<file path="config.mk">
export PLATFORM = asap7
export DESIGN_NAME = dmem_arbiter_flat
export DESIGN_NICKNAME = d
export VERILOG_FILES = /design/src/rtl/dmem_arbiter_if.sv /design/src/rtl/dmem_arbiter.sv /design/src/flat_wrapper.sv
export SDC_FILE = /design/constraint.sdc
export NUM_CORES = 1
export LEC_CHECK = 0
export BUFFER_PORTS_ARGS = -buffer_cell BUFx2_ASAP7_75t_R
export CAP_MARGIN = 5
export CORE_UTILIZATION = 49
export CORNER = TC
export DETAILED_ROUTE_END_ITERATION = 16
export PLACE_DENSITY_LB_ADDON = 0.12
export SLEW_MARGIN = 20
export SYNTH_ARGS = -nofsm -noshare
export SYNTH_HDL_FRONTEND = slang
export SYNTH_SLANG_ARGS = --single-unit
</file>
<file path="constraint.sdc">
# times in ps, capacitances in fF
create_clock -name clk -period 260 [get_ports clk]
set_input_delay 26 -clock clk [delete_from_list [all_inputs] [get_ports clk]]
set_output_delay 26 -clock clk [all_outputs]
set_load 0.5 [all_outputs]
</file>
<file path="src/rtl/dmem_arbiter_if.sv">
// Bundle between two requesters (core port 0, debug/DMA port 1), the arbiter and a single-port data memory.
// Requesters drive req/we/addr/wdata and the memory drives mem_data_out; the arbiter drives everything else.
interface dmem_arbiter_if #(
  parameter int ADDR_W = 32,
  parameter int DATA_W = 32
);
  logic [1:0]        req;
  logic [1:0]        we;
  logic [ADDR_W-1:0] addr0;
  logic [ADDR_W-1:0] addr1;
  logic [DATA_W-1:0] wdata0;
  logic [DATA_W-1:0] wdata1;
  logic [1:0]        gnt;
  logic [1:0]        rvalid;
  logic [1:0]        err;
  logic [DATA_W-1:0] rdata;
  logic              busy;
  logic              mem_wr_en;
  logic              mem_r_en;
  logic [ADDR_W-1:0] mem_addr;
  logic [DATA_W-1:0] mem_data_in;
  logic [DATA_W-1:0] mem_data_out;

  modport master (
    output req, we, addr0, addr1, wdata0, wdata1, mem_data_out,
    input  gnt, rvalid, err, rdata, busy, mem_wr_en, mem_r_en, mem_addr, mem_data_in
  );

  modport slave (
    input  req, we, addr0, addr1, wdata0, wdata1, mem_data_out,
    output gnt, rvalid, err, rdata, busy, mem_wr_en, mem_r_en, mem_addr, mem_data_in
  );
endinterface

</file>
<file path="src/rtl/dmem_arbiter.sv">
// Round-robin arbiter giving two requesters access to one data memory; gnt one cycle and rvalid two cycles after req is sampled.
// One access per two cycles; requesters hold req until gnt, and req is ignored while an access is in flight.
module dmem_arbiter #(
  parameter int ADDR_W = 32,
  parameter int DATA_W = 32
) (
  input  logic           clk,
  input  logic           rst,
  dmem_arbiter_if.slave  bus
);

  typedef enum logic [1:0] {
    IDLE   = 2'd0,
    ACCESS = 2'd1,
    DONE   = 2'd2
  } state_t;

  state_t            state;
  state_t            state_nxt;
  logic              take;
  logic              win;
  logic              owner;
  logic              last;
  logic [ADDR_W-1:0] lat_addr;
  logic              lat_we;
  logic [DATA_W-1:0] lat_wdata;
  logic [DATA_W-1:0] rdata_q;
  logic              aligned;

  assign aligned = (lat_addr[1:0] == 2'b00);

  always_ff @(posedge clk) begin
    if (rst) begin
      state <= IDLE;
    end else begin
      state <= state_nxt;
    end
  end

  always_comb begin
    state_nxt = state;
    take      = 1'b0;
    case (state)
      IDLE, DONE: begin
        if (bus.req != 2'b00) begin
          state_nxt = ACCESS;
          take      = 1'b1;
        end else begin
          state_nxt = IDLE;
        end
      end
      ACCESS:  state_nxt = DONE;
      default: state_nxt = IDLE;
    endcase
  end

  // On a conflict the port that did not win last time goes first.
  always_comb begin
    win = 1'b0;
    case (bus.req)
      2'b01:   win = 1'b0;
      2'b10:   win = 1'b1;
      2'b11:   win = ~last;
      default: win = 1'b0;
    endcase
  end

  always_ff @(posedge clk) begin
    if (rst) begin
      owner     <= 1'b0;
      last      <= 1'b1;
      lat_addr  <= '0;
      lat_we    <= 1'b0;
      lat_wdata <= '0;
      rdata_q   <= '0;
    end else begin
      if (take) begin
        owner     <= win;
        last      <= win;
        lat_addr  <= win ? bus.addr1 : bus.addr0;
        lat_we    <= bus.we[win];
        lat_wdata <= win ? bus.wdata1 : bus.wdata0;
      end
      // A misaligned access of either kind reports zero data alongside err.
      if (state == ACCESS) begin
        if (!aligned) begin
          rdata_q <= '0;
        end else if (!lat_we) begin
          rdata_q <= bus.mem_data_out;
        end
      end
    end
  end

  always_comb begin
    bus.gnt       = 2'b00;
    bus.rvalid    = 2'b00;
    bus.err       = 2'b00;
    bus.mem_wr_en = 1'b0;
    bus.mem_r_en  = 1'b0;
    if (state == ACCESS) begin
      bus.gnt[owner] = 1'b1;
      bus.mem_wr_en  = lat_we & aligned;
      bus.mem_r_en   = ~lat_we & aligned;
    end
    // A reset landing on the completion cycle aborts the transaction.
    if (state == DONE && !rst) begin
      bus.rvalid[owner] = 1'b1;
      bus.err[owner]    = ~aligned;
    end
  end

  assign bus.busy        = (state != IDLE);
  assign bus.mem_addr    = lat_addr >> 2;
  assign bus.mem_data_in = lat_wdata;
  assign bus.rdata       = rdata_q;

endmodule

</file>
<file path="src/flat_wrapper.sv">
// flat-port wrapper written by rule: the top's interface ports become plain ports
module dmem_arbiter_flat 
#(
  parameter int ADDR_W = 32,
  parameter int DATA_W = 32
)
  (clk, rst, bus_req, bus_we, bus_addr0, bus_addr1, bus_wdata0, bus_wdata1, bus_mem_data_out, bus_gnt, bus_rvalid, bus_err, bus_rdata, bus_busy, bus_mem_wr_en, bus_mem_r_en, bus_mem_addr, bus_mem_data_in);
  dmem_arbiter_if #(.ADDR_W(ADDR_W), .DATA_W(DATA_W)) bus_i ();
  input  logic clk;
  input  logic rst;
  input wire logic [$bits(bus_i.req)-1:0] bus_req;
  input wire logic [$bits(bus_i.we)-1:0] bus_we;
  input wire logic [$bits(bus_i.addr0)-1:0] bus_addr0;
  input wire logic [$bits(bus_i.addr1)-1:0] bus_addr1;
  input wire logic [$bits(bus_i.wdata0)-1:0] bus_wdata0;
  input wire logic [$bits(bus_i.wdata1)-1:0] bus_wdata1;
  input wire logic [$bits(bus_i.mem_data_out)-1:0] bus_mem_data_out;
  output wire logic [$bits(bus_i.gnt)-1:0] bus_gnt;
  output wire logic [$bits(bus_i.rvalid)-1:0] bus_rvalid;
  output wire logic [$bits(bus_i.err)-1:0] bus_err;
  output wire logic [$bits(bus_i.rdata)-1:0] bus_rdata;
  output wire logic [$bits(bus_i.busy)-1:0] bus_busy;
  output wire logic [$bits(bus_i.mem_wr_en)-1:0] bus_mem_wr_en;
  output wire logic [$bits(bus_i.mem_r_en)-1:0] bus_mem_r_en;
  output wire logic [$bits(bus_i.mem_addr)-1:0] bus_mem_addr;
  output wire logic [$bits(bus_i.mem_data_in)-1:0] bus_mem_data_in;
  assign bus_i.req = bus_req;
  assign bus_i.we = bus_we;
  assign bus_i.addr0 = bus_addr0;
  assign bus_i.addr1 = bus_addr1;
  assign bus_i.wdata0 = bus_wdata0;
  assign bus_i.wdata1 = bus_wdata1;
  assign bus_i.mem_data_out = bus_mem_data_out;
  assign bus_gnt = bus_i.gnt;
  assign bus_rvalid = bus_i.rvalid;
  assign bus_err = bus_i.err;
  assign bus_rdata = bus_i.rdata;
  assign bus_busy = bus_i.busy;
  assign bus_mem_wr_en = bus_i.mem_wr_en;
  assign bus_mem_r_en = bus_i.mem_r_en;
  assign bus_mem_addr = bus_i.mem_addr;
  assign bus_mem_data_in = bus_i.mem_data_in;
  dmem_arbiter #(.ADDR_W(ADDR_W), .DATA_W(DATA_W)) u_core (.clk(clk), .rst(rst), .bus(bus_i));
endmodule
</file>
==> reports/results.ini, run 1 <==
[place]
place_area_sq_um=89.73
port-buffer-count=268
gp_congestion=0.5869
dp_worst_setup_slack_ps=37.69
hpwl_mm=1.329

[sta]
fmax_ghz=3.841
setup_ws_ps=-0.3620
slew_viol_final=0
worstMarginPinSlew_ps=126.4
rsz0062_at_grt=yes
fin_skew_ps=3.635
finalCriticalPeriod_ps=260.4
setup-violations-final=1
hold_viol=0
timing.final.crit_share=1.001
relSlewSlack=0.6050

[worst_setup_path]
cp_max_fo=4
cp.arrival_ps=234
start_kind=register
end_kind=primary output
worstSetupPathType=reg -> out
cp.required_ps=234

[routing]
wl_m2_microns=632
wl_mm=1.928
drt_iter0_markers=182
antenna_left=0
dr_wl_m3_microns=883
dr.pass1.iters=4
drcViolationCount=0
m4_length_microns=256
vias=6528
wl_per_cell_microns=1.861
vias_per_cell=6.301

[clocking]
clk_latency_ps=65
cts_root_buf=BUFx4
clkTransAtPathRegs_ps=28
cts_tree=done
clockBufferDepth=2
h-tree-depth=3
cts_num_sinks=101
cts_buffers=9

[die]
ios=271
rows=44
fp.dieArea_sq_um=201.8
core-area_sq_um=144.3
die_y_microns=14.21
die_w_microns=14.21
start_util=0.5059

[pwr]
p_leak_nw=90.88
power.switching_w=0.0003099
p_per_area_nw_per_um2=11230
internal_power_w=0.0008300
finalPower_w=0.001140
power_frac_comb=0.300
clkPwrFrac=0.226
swShare=0.2718
ir_worst_vdd_mv=3.678
p_seq_frac=0.475

[run_status]
outcome=complete, but fails checks
violations=negative setup slack

[layout]
nets=1110
syn2layout_area_growth_pct=39.04
n_antenna_cell=0
drive_gt1_frac=0.6245
design_area_sq_um=101.5

[grt]
grt_pass1_vias=6392
grt_pass1_wl_mm=2.849
grt_max_degree=56
grt_usage=0.1114
grt_overflow_total=0

[synth]
avgSynthCellArea_sq_um=0.1217
postSynthCellCount=600
yosysUniqueCellTypes=25
ys_ff_latch=101
synth_area_sq_um=73.02
synth_warnings=1
ys_seq_area_frac=0.4034

[flow_run]
cap_violations=0

[min_path]
worstHoldPathType=in -> reg

==> cells in the final DEF, fill, tap and decap left out <==
| master | count |
|---|---|
| AND4x2 | 1 |
| INVx2 | 2 |
| NAND2x1 | 43 |
| INVx5 | 1 |
| TIELOx1 | 2 |
| AND3x1 | 5 |
| AND3x4 | 1 |
| AO32x2 | 27 |
| DFFHQNx1 | 101 |
| OA211x2 | 41 |
| AO32x1 | 5 |
| BUFx4 | 11 |
| AND2x2 | 66 |
| OAI21x1 | 26 |
| AND2x4 | 1 |
| INVx1 | 100 |
| INVx4 | 1 |
| INVx3 | 1 |
| OR2x6 | 1 |
| BUFx10 | 2 |
| AND4x1 | 1 |
| BUFx6f | 9 |
| BUFx4f | 1 |
| BUFx12f | 3 |
| BUFx3 | 14 |
| OA21x2 | 26 |
| AO21x1 | 67 |
| NOR2x1 | 3 |
| OR2x2 | 1 |
| AOI22x1 | 1 |
| BUFx2 | 382 |
| OR3x1 | 2 |
==> metal layers <==
layer | track usage | share of wire | vias to the layer above
M7 | 0 | 0 | -
M6 | 0 | 0 | 0
M5 | 0.06170 | 0.081 | 0
M4 | 0.05473 | 0.13 | 165
M3 | 0.2161 | 0.46 | 489
M2 | 0.2155 | 0.33 | 3256
M1 | - | - | 2618
==> stage by stage <==
stage,TNS [ps],std cells,hold slack [ps],util
6_report,-0.3620,1036,5.724,0.7033
5_1_grt,-28.97,1036,1.458,0.7033
2_1_floorplan,0,601,37.26,-
4_1_cts,-8.595,1026,0.09226,0.6954
3_3_place_gp,0,895,53.96,0.6216
3_5_place_dp,0,895,54.34,0.6216
==> synth_stat cells, drive strengths merged <==
cell type	instances	area, sq um
INV	103	4.564
TIELO	1	0.04374
NAND2	43	3.762
AND4	2	0.2187
NOR2	3	0.2624
OA21	26	2.654
DFFHQN	101	29.45
AO32	32	4.126
OR2	1	0.1750
OAI21	26	3.033
AO21	67	5.861
OR3	2	0.1750
AND3	6	0.5249
OA211	41	4.782
BUF	78	7.377
AND2	67	5.861
AOI22	1	0.1458
==> cell families after synthesis <==
group                  synth area share
buffers and inverters            0.1635
other                         0.0005990
and+or+nand+nor                  0.1504
AOI/OAI and AO/OA                0.2821
DFF                              0.4034
==> power by group through the flow <==
stage	registers (W)	clock network, W	logic [W]
finish	0.000541	0.000257	0.000341
global route	0.000544	0.000275	0.000358
CTS	0.000541	0.000262	0.000332
detailed placement	0.000561	0	0.000290
global placement	0.000560	0	0.000288
floorplan	0.000558	0	0.000221
==> final timing paths <==
kind	slack (ps)	endpoint	start	cells after the start
max	-0.4	bus_err[0]	u_core.state[0]$_SDFF_PP0_	4
min	6	u_core.lat_addr[30]$_SDFFE_PP0P_	bus_addr0[30]	3
max reg2reg	11	u_core.lat_addr[8]$_SDFFE_PP0P_	u_core.state[0]$_SDFF_PP0_	7
min reg2reg	63	u_core.bus.rdata[11]$_SDFFE_PP0P_	u_core.bus.rdata[11]$_SDFFE_PP0P_	2
==> area by class of cell <==
cell class / count / area [sq um]
Inverter: 103 / 4.578
Sequential cell: 101 / 29.45
Multi-Input combinational cell: 318 / 31.84
Clock inverter: 2 / 0.1750
Tap cell: 88 / 2.566
Tie cell: 2 / 0.08748
Fill cell: 778 / 42.82
Timing Repair Buffer: 409 / 31.30
Clock buffer: 13 / 1.516
==> flip-flops by register name, indices dropped and copies added, names as in the netlist <==
register and count:
u_core.bus.mem_data_in 32, u_core.bus.rdata 32, u_core.lat_we 1, u_core.state 2, u_core.owner 1, u_core.last 1
u_core.lat_addr 32
==> worst max-delay path: stages, from the launching register on <==
cell and delay (ps):
DFFHQNx1 68, BUFx3 26, AND3x4 29, AND3x1 27, BUFx3 19
==> repair_timing <==
item	4_1_cts	5_1_grt
cloned	1	4
hold buffers	110	7
setup buffers	5	0
resized for setup	8	10
pin swaps	0	1
endpoints found under the setup margin	5	30
endpoints found under the hold margin	59	7
(Power assumes the default switching activity.)
==> run 2: changes to the inputs <==
- CORE_UTILIZATION: 49 -> 37
==> run 2 against run 1 <==
Net effect:
- the flow still finishes with violations (negative setup slack)
- combinational power increased by 4%
- sequential share of layout area decreased by 1.5 points
- utilization decreased by 15 points
- global-route usage decreased by 1.8 points
- sequential power about the same
- power increased by 2.5%
- clock skew increased by 1.1 ps
- critical endpoint unchanged
- non-clock buffer count increased by 63
- die area increased by 28%
- worst setup slack got worse by 3.0 ps
==> reports/results.ini, run 2 (same netlist as run 1, synthesis figures left out) <==
[worst_setup_path]
cp_max_fo=4
cp_top_family=flip-flops
cp_slowest_cell=DFFHQNx1
worst-path-buf-inv=2
r2r-start=u_core.state[0]$_SDFF_PP0_
crit_path_max_incr_delay_ps=69
worstSetupPathType=reg -> out
start_kind=register
worst_path_most_repeated_cell=BUFx3
cp.arrival_ps=237
worstSetupStartpoint=u_core.state[0]$_SDFF_PP0_
cp.required_ps=234
crit_chain=BUFx3, AND3x4, AND3x1, BUFx3
end_kind=primary output

[clocking]
cts_buffers=9
clkTransAtPathRegs_ps=32
cts_num_sinks=101
cts_tree=done
clk_latency_ps=68
clockBufferDepth=2
h-tree-depth=3
cts_root_buf=BUFx4

[die]
core-area_sq_um=192.6
ios=271
die_y_microns=16.05
start_util=0.3791
die_w_microns=16.05
rows=51
fp.dieArea_sq_um=257.5

[routing]
drt_iter0_markers=133
dr.pass1.iters=4
vias_per_cell=6.027
dr_wl_m3_microns=892
antenna_left=0
wl_m2_microns=784
drcViolationCount=0
wl_per_cell_microns=1.818
m4_length_microns=185
wl_mm=2.023
vias=6708

[layout]
final_common_cell=BUFx2
drive_gt1_frac=0.6479
fillCellCount=1063
nets=1172
syn2layout_area_growth_pct=46.50
mostFrequentLayoutCells=BUFx2 (445), DFFHQNx1 (101), INVx1 (100), AO21x1 (67), AND2x2 (65)
fin_cells=1113
n_antenna_cell=0

[place]
hpwl_mm=1.459
gp_congestion=0.5579
port-buffer-count=268
place_inst=910

[min_path]
worstHoldPathType=in -> reg
hold_path_startpoint=bus_wdata0[1]

[grt]
grt_pass1_vias=6630
grt_max_degree=47
grt_pass1_wl_mm=3.144
grt_overflow_total=0
grt_usage=0.09323

[run_status]
outcome=complete, but fails checks
violations=negative setup slack

[sta]
relSlewSlack=0.6814
fin_skew_ps=4.685
timing.final.crit_share=1.013
setup-violations-final=2
fmax_ghz=3.798
rsz0062_at_grt=yes
worstMarginPinSlew_ps=102.0
slew_viol_final=0
finalCriticalPeriod_ps=263.3
hold_viol=0
setup_ws_ps=-3.314

[pwr]
ir_worst_vdd_mv=3.593
p_leak_nw=95.20
p_per_area_nw_per_um2=10920
finalPower_w=0.001168

[flow_run]
cap_violations=0

## run 2: cell count changes in the layout (fill, tap and decap cells not counted), moves of 2 or more
cell and change:
BUFx2 +63, BUFx10 -2, CKINVDCx5p33 +2, INVx8 +2
## run 2: final timing paths
check                                                               end  slack [ps]  cells past startpoint
worst max register to register  u_core.bus.mem_data_in[16]$_SDFFE_PP0P_           6                      6
worst min-delay path             u_core.bus.mem_data_in[1]$_SDFFE_PP0P_           4                      3
worst min register to register        u_core.bus.rdata[11]$_SDFFE_PP0P_          63                      2
worst max-delay path                                         bus_err[0]          -3                      4
## run 2: stage by stage
stage | util | setup WS [ps] | setup TNS (ps) | hold slack [ps] | cell area, sq um
after floorplan | - | 25.53 | 0 | 37.26 | 73.06
after global placement | 0.4688 | 31.22 | 0 | 54.23 | 90.28
after detailed placement | 0.4688 | 30.14 | 0 | 54.46 | 90.28
after CTS | 0.5405 | -13.47 | -28.54 | 0.04875 | 104.1
after global routing | 0.5555 | -12.86 | -41.87 | 0.3601 | 107.0
final | 0.5555 | -3.314 | -6.138 | 4.400 | 107.0
## run 2: repair_timing
| action | 4_1_cts | 5_1_grt |
|---|---|---|
| setup buffers | 5 | 0 |
| hold endpoints to repair | 75 | 26 |
| cloned | 1 | 0 |
| gates resized for setup | 10 | 4 |
| hold buffers | 143 | 39 |
| setup endpoints to repair | 6 | 19 |
## run 2: layout make-up
type | instances | area [sq um] | area share
clock inverters | 7 | 1.458 | 0.01363
multi-input cells | 317 | 31.81 | 0.2974
repair buffers | 472 | 35.69 | 0.3337
tie cells | 2 | 0.08748 | 0.0008178
clock buffers | 9 | 0.9185 | 0.008587
flip-flops and latches | 101 | 29.45 | 0.2753
well taps | 102 | 2.974 | 0.02780
inverters | 103 | 4.578 | 0.04280
## run 2: per-layer routing
metal  share of wire  vias to the layer above  global-route usage
M7                 0                        -                   0
M6                 0                        0                   0
M5             0.079                        2             0.04489
M4             0.091                      151             0.04022
M3              0.44                      435              0.1748
M2              0.39                     3378              0.1988
M1                 -                     2742                   -
## run 2: worst min-delay path, cell delays in order
cell     delay (ps)
BUFx2            15
AND2x2           19
OA211x2          30
## run 2: report_power, final
| part | total [W] | internal (W) | leakage (nW) | switching (W) |
|---|---|---|---|---|
| Sequential | 0.000541 | 0.000513 | 22.7 | 0.0000283 |
| Combinational | 0.000353 | 0.000216 | 70.2 | 0.000137 |
| Clock | 0.000274 | 0.0000853 | 2.23 | 0.000189 |
==> run 3: changes to the inputs <==
- CORE_UTILIZATION: 37 -> 34
- clock period: 260 -> 240 ps (I/O delays scaled with it)
==> run 3 against run 2 <==
Net effect:
- the flow still finishes with violations (negative setup slack)
- clock power up 17%
- combinational power up 12%
- wire length up 6.5%
- cell count up 3.9%
- die area up 7.7%
- critical path type unchanged
- largest cell class unchanged
- largest power group unchanged
==> reports/results.ini, run 3 (same netlist as run 1, synthesis figures left out) <==
[routing]
dr_wl_m3_microns=964
wl_mm=2.154
drt_iter0_markers=125
dr.pass1.iters=4
vias=6998
wl_per_cell_microns=1.863
m4_length_microns=200
wl_m2_microns=812
vias_per_cell=6.054
drcViolationCount=0
antenna_left=0

[place]
place_area_sq_um=90.75
port-buffer-count=268
place_inst=918
dp_worst_setup_slack_ps=13.97
gp_congestion=0.5475
hpwl_mm=1.466

[layout]
final_common_cell=BUFx2
nets=1211
mostFrequentLayoutCells=BUFx2 (471), DFFHQNx1 (101), INVx1 (98), AO21x1 (67), AND2x2 (65)
n_antenna_cell=0
syn2layout_area_growth_pct=52.52
final_core_util=0.5338
drive_gt1_frac=0.6648
fin_cells=1156
design_area_sq_um=111.4

[grt]
grt_overflow_total=0
grt_max_degree=47
grt_pass1_vias=7139
grt_usage=0.09234
grt_pass1_wl_mm=3.359

[die]
die_w_microns=16.65
die_y_microns=16.65
ios=271
start_util=0.3500
core-area_sq_um=208.6
rows=53
fp.dieArea_sq_um=277.4

[worst_setup_path]
worst-path-buf-inv=3
cp_top_family=flip-flops
cp.required_ps=216
crit_chain=BUFx3, AND2x4, AND4x2, BUFx12f, BUFx6f
cp.arrival_ps=248
start_kind=register
cp_slowest_cell=DFFHQNx1
cp_max_fo=3
end_kind=primary output
crit_path_max_incr_delay_ps=64
worstSetupPathType=reg -> out

[pwr]
finalPower_w=0.001300
p_leak_nw=99.79
p_per_area_nw_per_um2=11680
ir_worst_vdd_mv=4.528

[run_status]
violations=negative setup slack
outcome=complete, but fails checks

[clocking]
cts_num_sinks=101
cts_root_buf=BUFx4
clk_latency_ps=70
cts_buffers=9
h-tree-depth=3
clockBufferDepth=2
clkTransAtPathRegs_ps=39
cts_tree=done

[flow_run]
cap_violations=0

[sta]
hold_viol=0
setup_ws_ps=-32.44
finalCriticalPeriod_ps=272.4
worstMarginPinSlew_ps=103.8
fmax_ghz=3.671
fin_skew_ps=5.594
rsz0062_at_grt=yes
relSlewSlack=0.6755
slew_viol_final=0
timing.final.crit_share=1.135
setup-violations-final=8

[min_path]
worstHoldPathType=in -> reg

[run 3: repair_timing]
| action | 4_1_cts | 5_1_grt |
|---|---|---|
| hold buffers | 189 | 23 |
| pin swaps | 2 | 2 |
| setup buffers | 6 | 2 |
| resized for setup | 20 | 20 |
| cloned | 1 | 3 |
| endpoints found under the hold margin | 99 | 19 |
| endpoints found under the setup margin | 7 | 45 |
[run 3: final cells by class]
type	instances	area [sq um]
fill	1044	97.28
timing repair buffer	511	39.12
multi-input combinational	317	31.93
sequential	101	29.45
inverter	103	4.607
tap	106	3.091
clock inverter	7	2.158
clock buffer	9	0.9185
tie	2	0.08748
[run 3: power by group]
group          internal, W  leakage (nW)  total (W)  switching [W]
clock network    0.0000996          2.58   0.000320       0.000221
registers         0.000555          22.7   0.000584      0.0000294
logic             0.000241          74.5   0.000396       0.000155
[run 3: through the flow]
stage,setup TNS (ps),hold slack [ps]
after CTS,-136.9,-1.665
after floorplan,0,35.26
after global routing,-227.8,0.4111
final,-130.4,3.800
after global placement,0,52.14
after detailed placement,0,52.01
[run 3: tightest hold or removal path, cell delays in order]
cell    delay, ps
BUFx2          15
BUFx2          17
AO21x1         19
OA21x2         22
[run 3: final timing paths]
path | start | to | slack (ps) | depth (start not counted)
worst min-delay path | bus_addr1[6] | u_core.lat_addr[6]$_SDFFE_PP0P_ | 4 | 4
worst max register to register | u_core.state[1]$_SDFF_PP0_ | u_core.bus.rdata[28]$_SDFFE_PP0P_ | 2 | 6
worst min register to register | u_core.bus.rdata[23]$_SDFFE_PP0P_ | u_core.bus.rdata[23]$_SDFFE_PP0P_ | 62 | 2
worst max-delay path | u_core.state[1]$_SDFF_PP0_ | bus_mem_r_en | -32 | 5
[run 3: routing by layer]
metal	vias to the layer above	track usage
M7	-	0
M6	0	0
M5	2	0.04990
M4	162	0.03573
M3	460	0.1761
M2	3554	0.1925
M1	2820	-
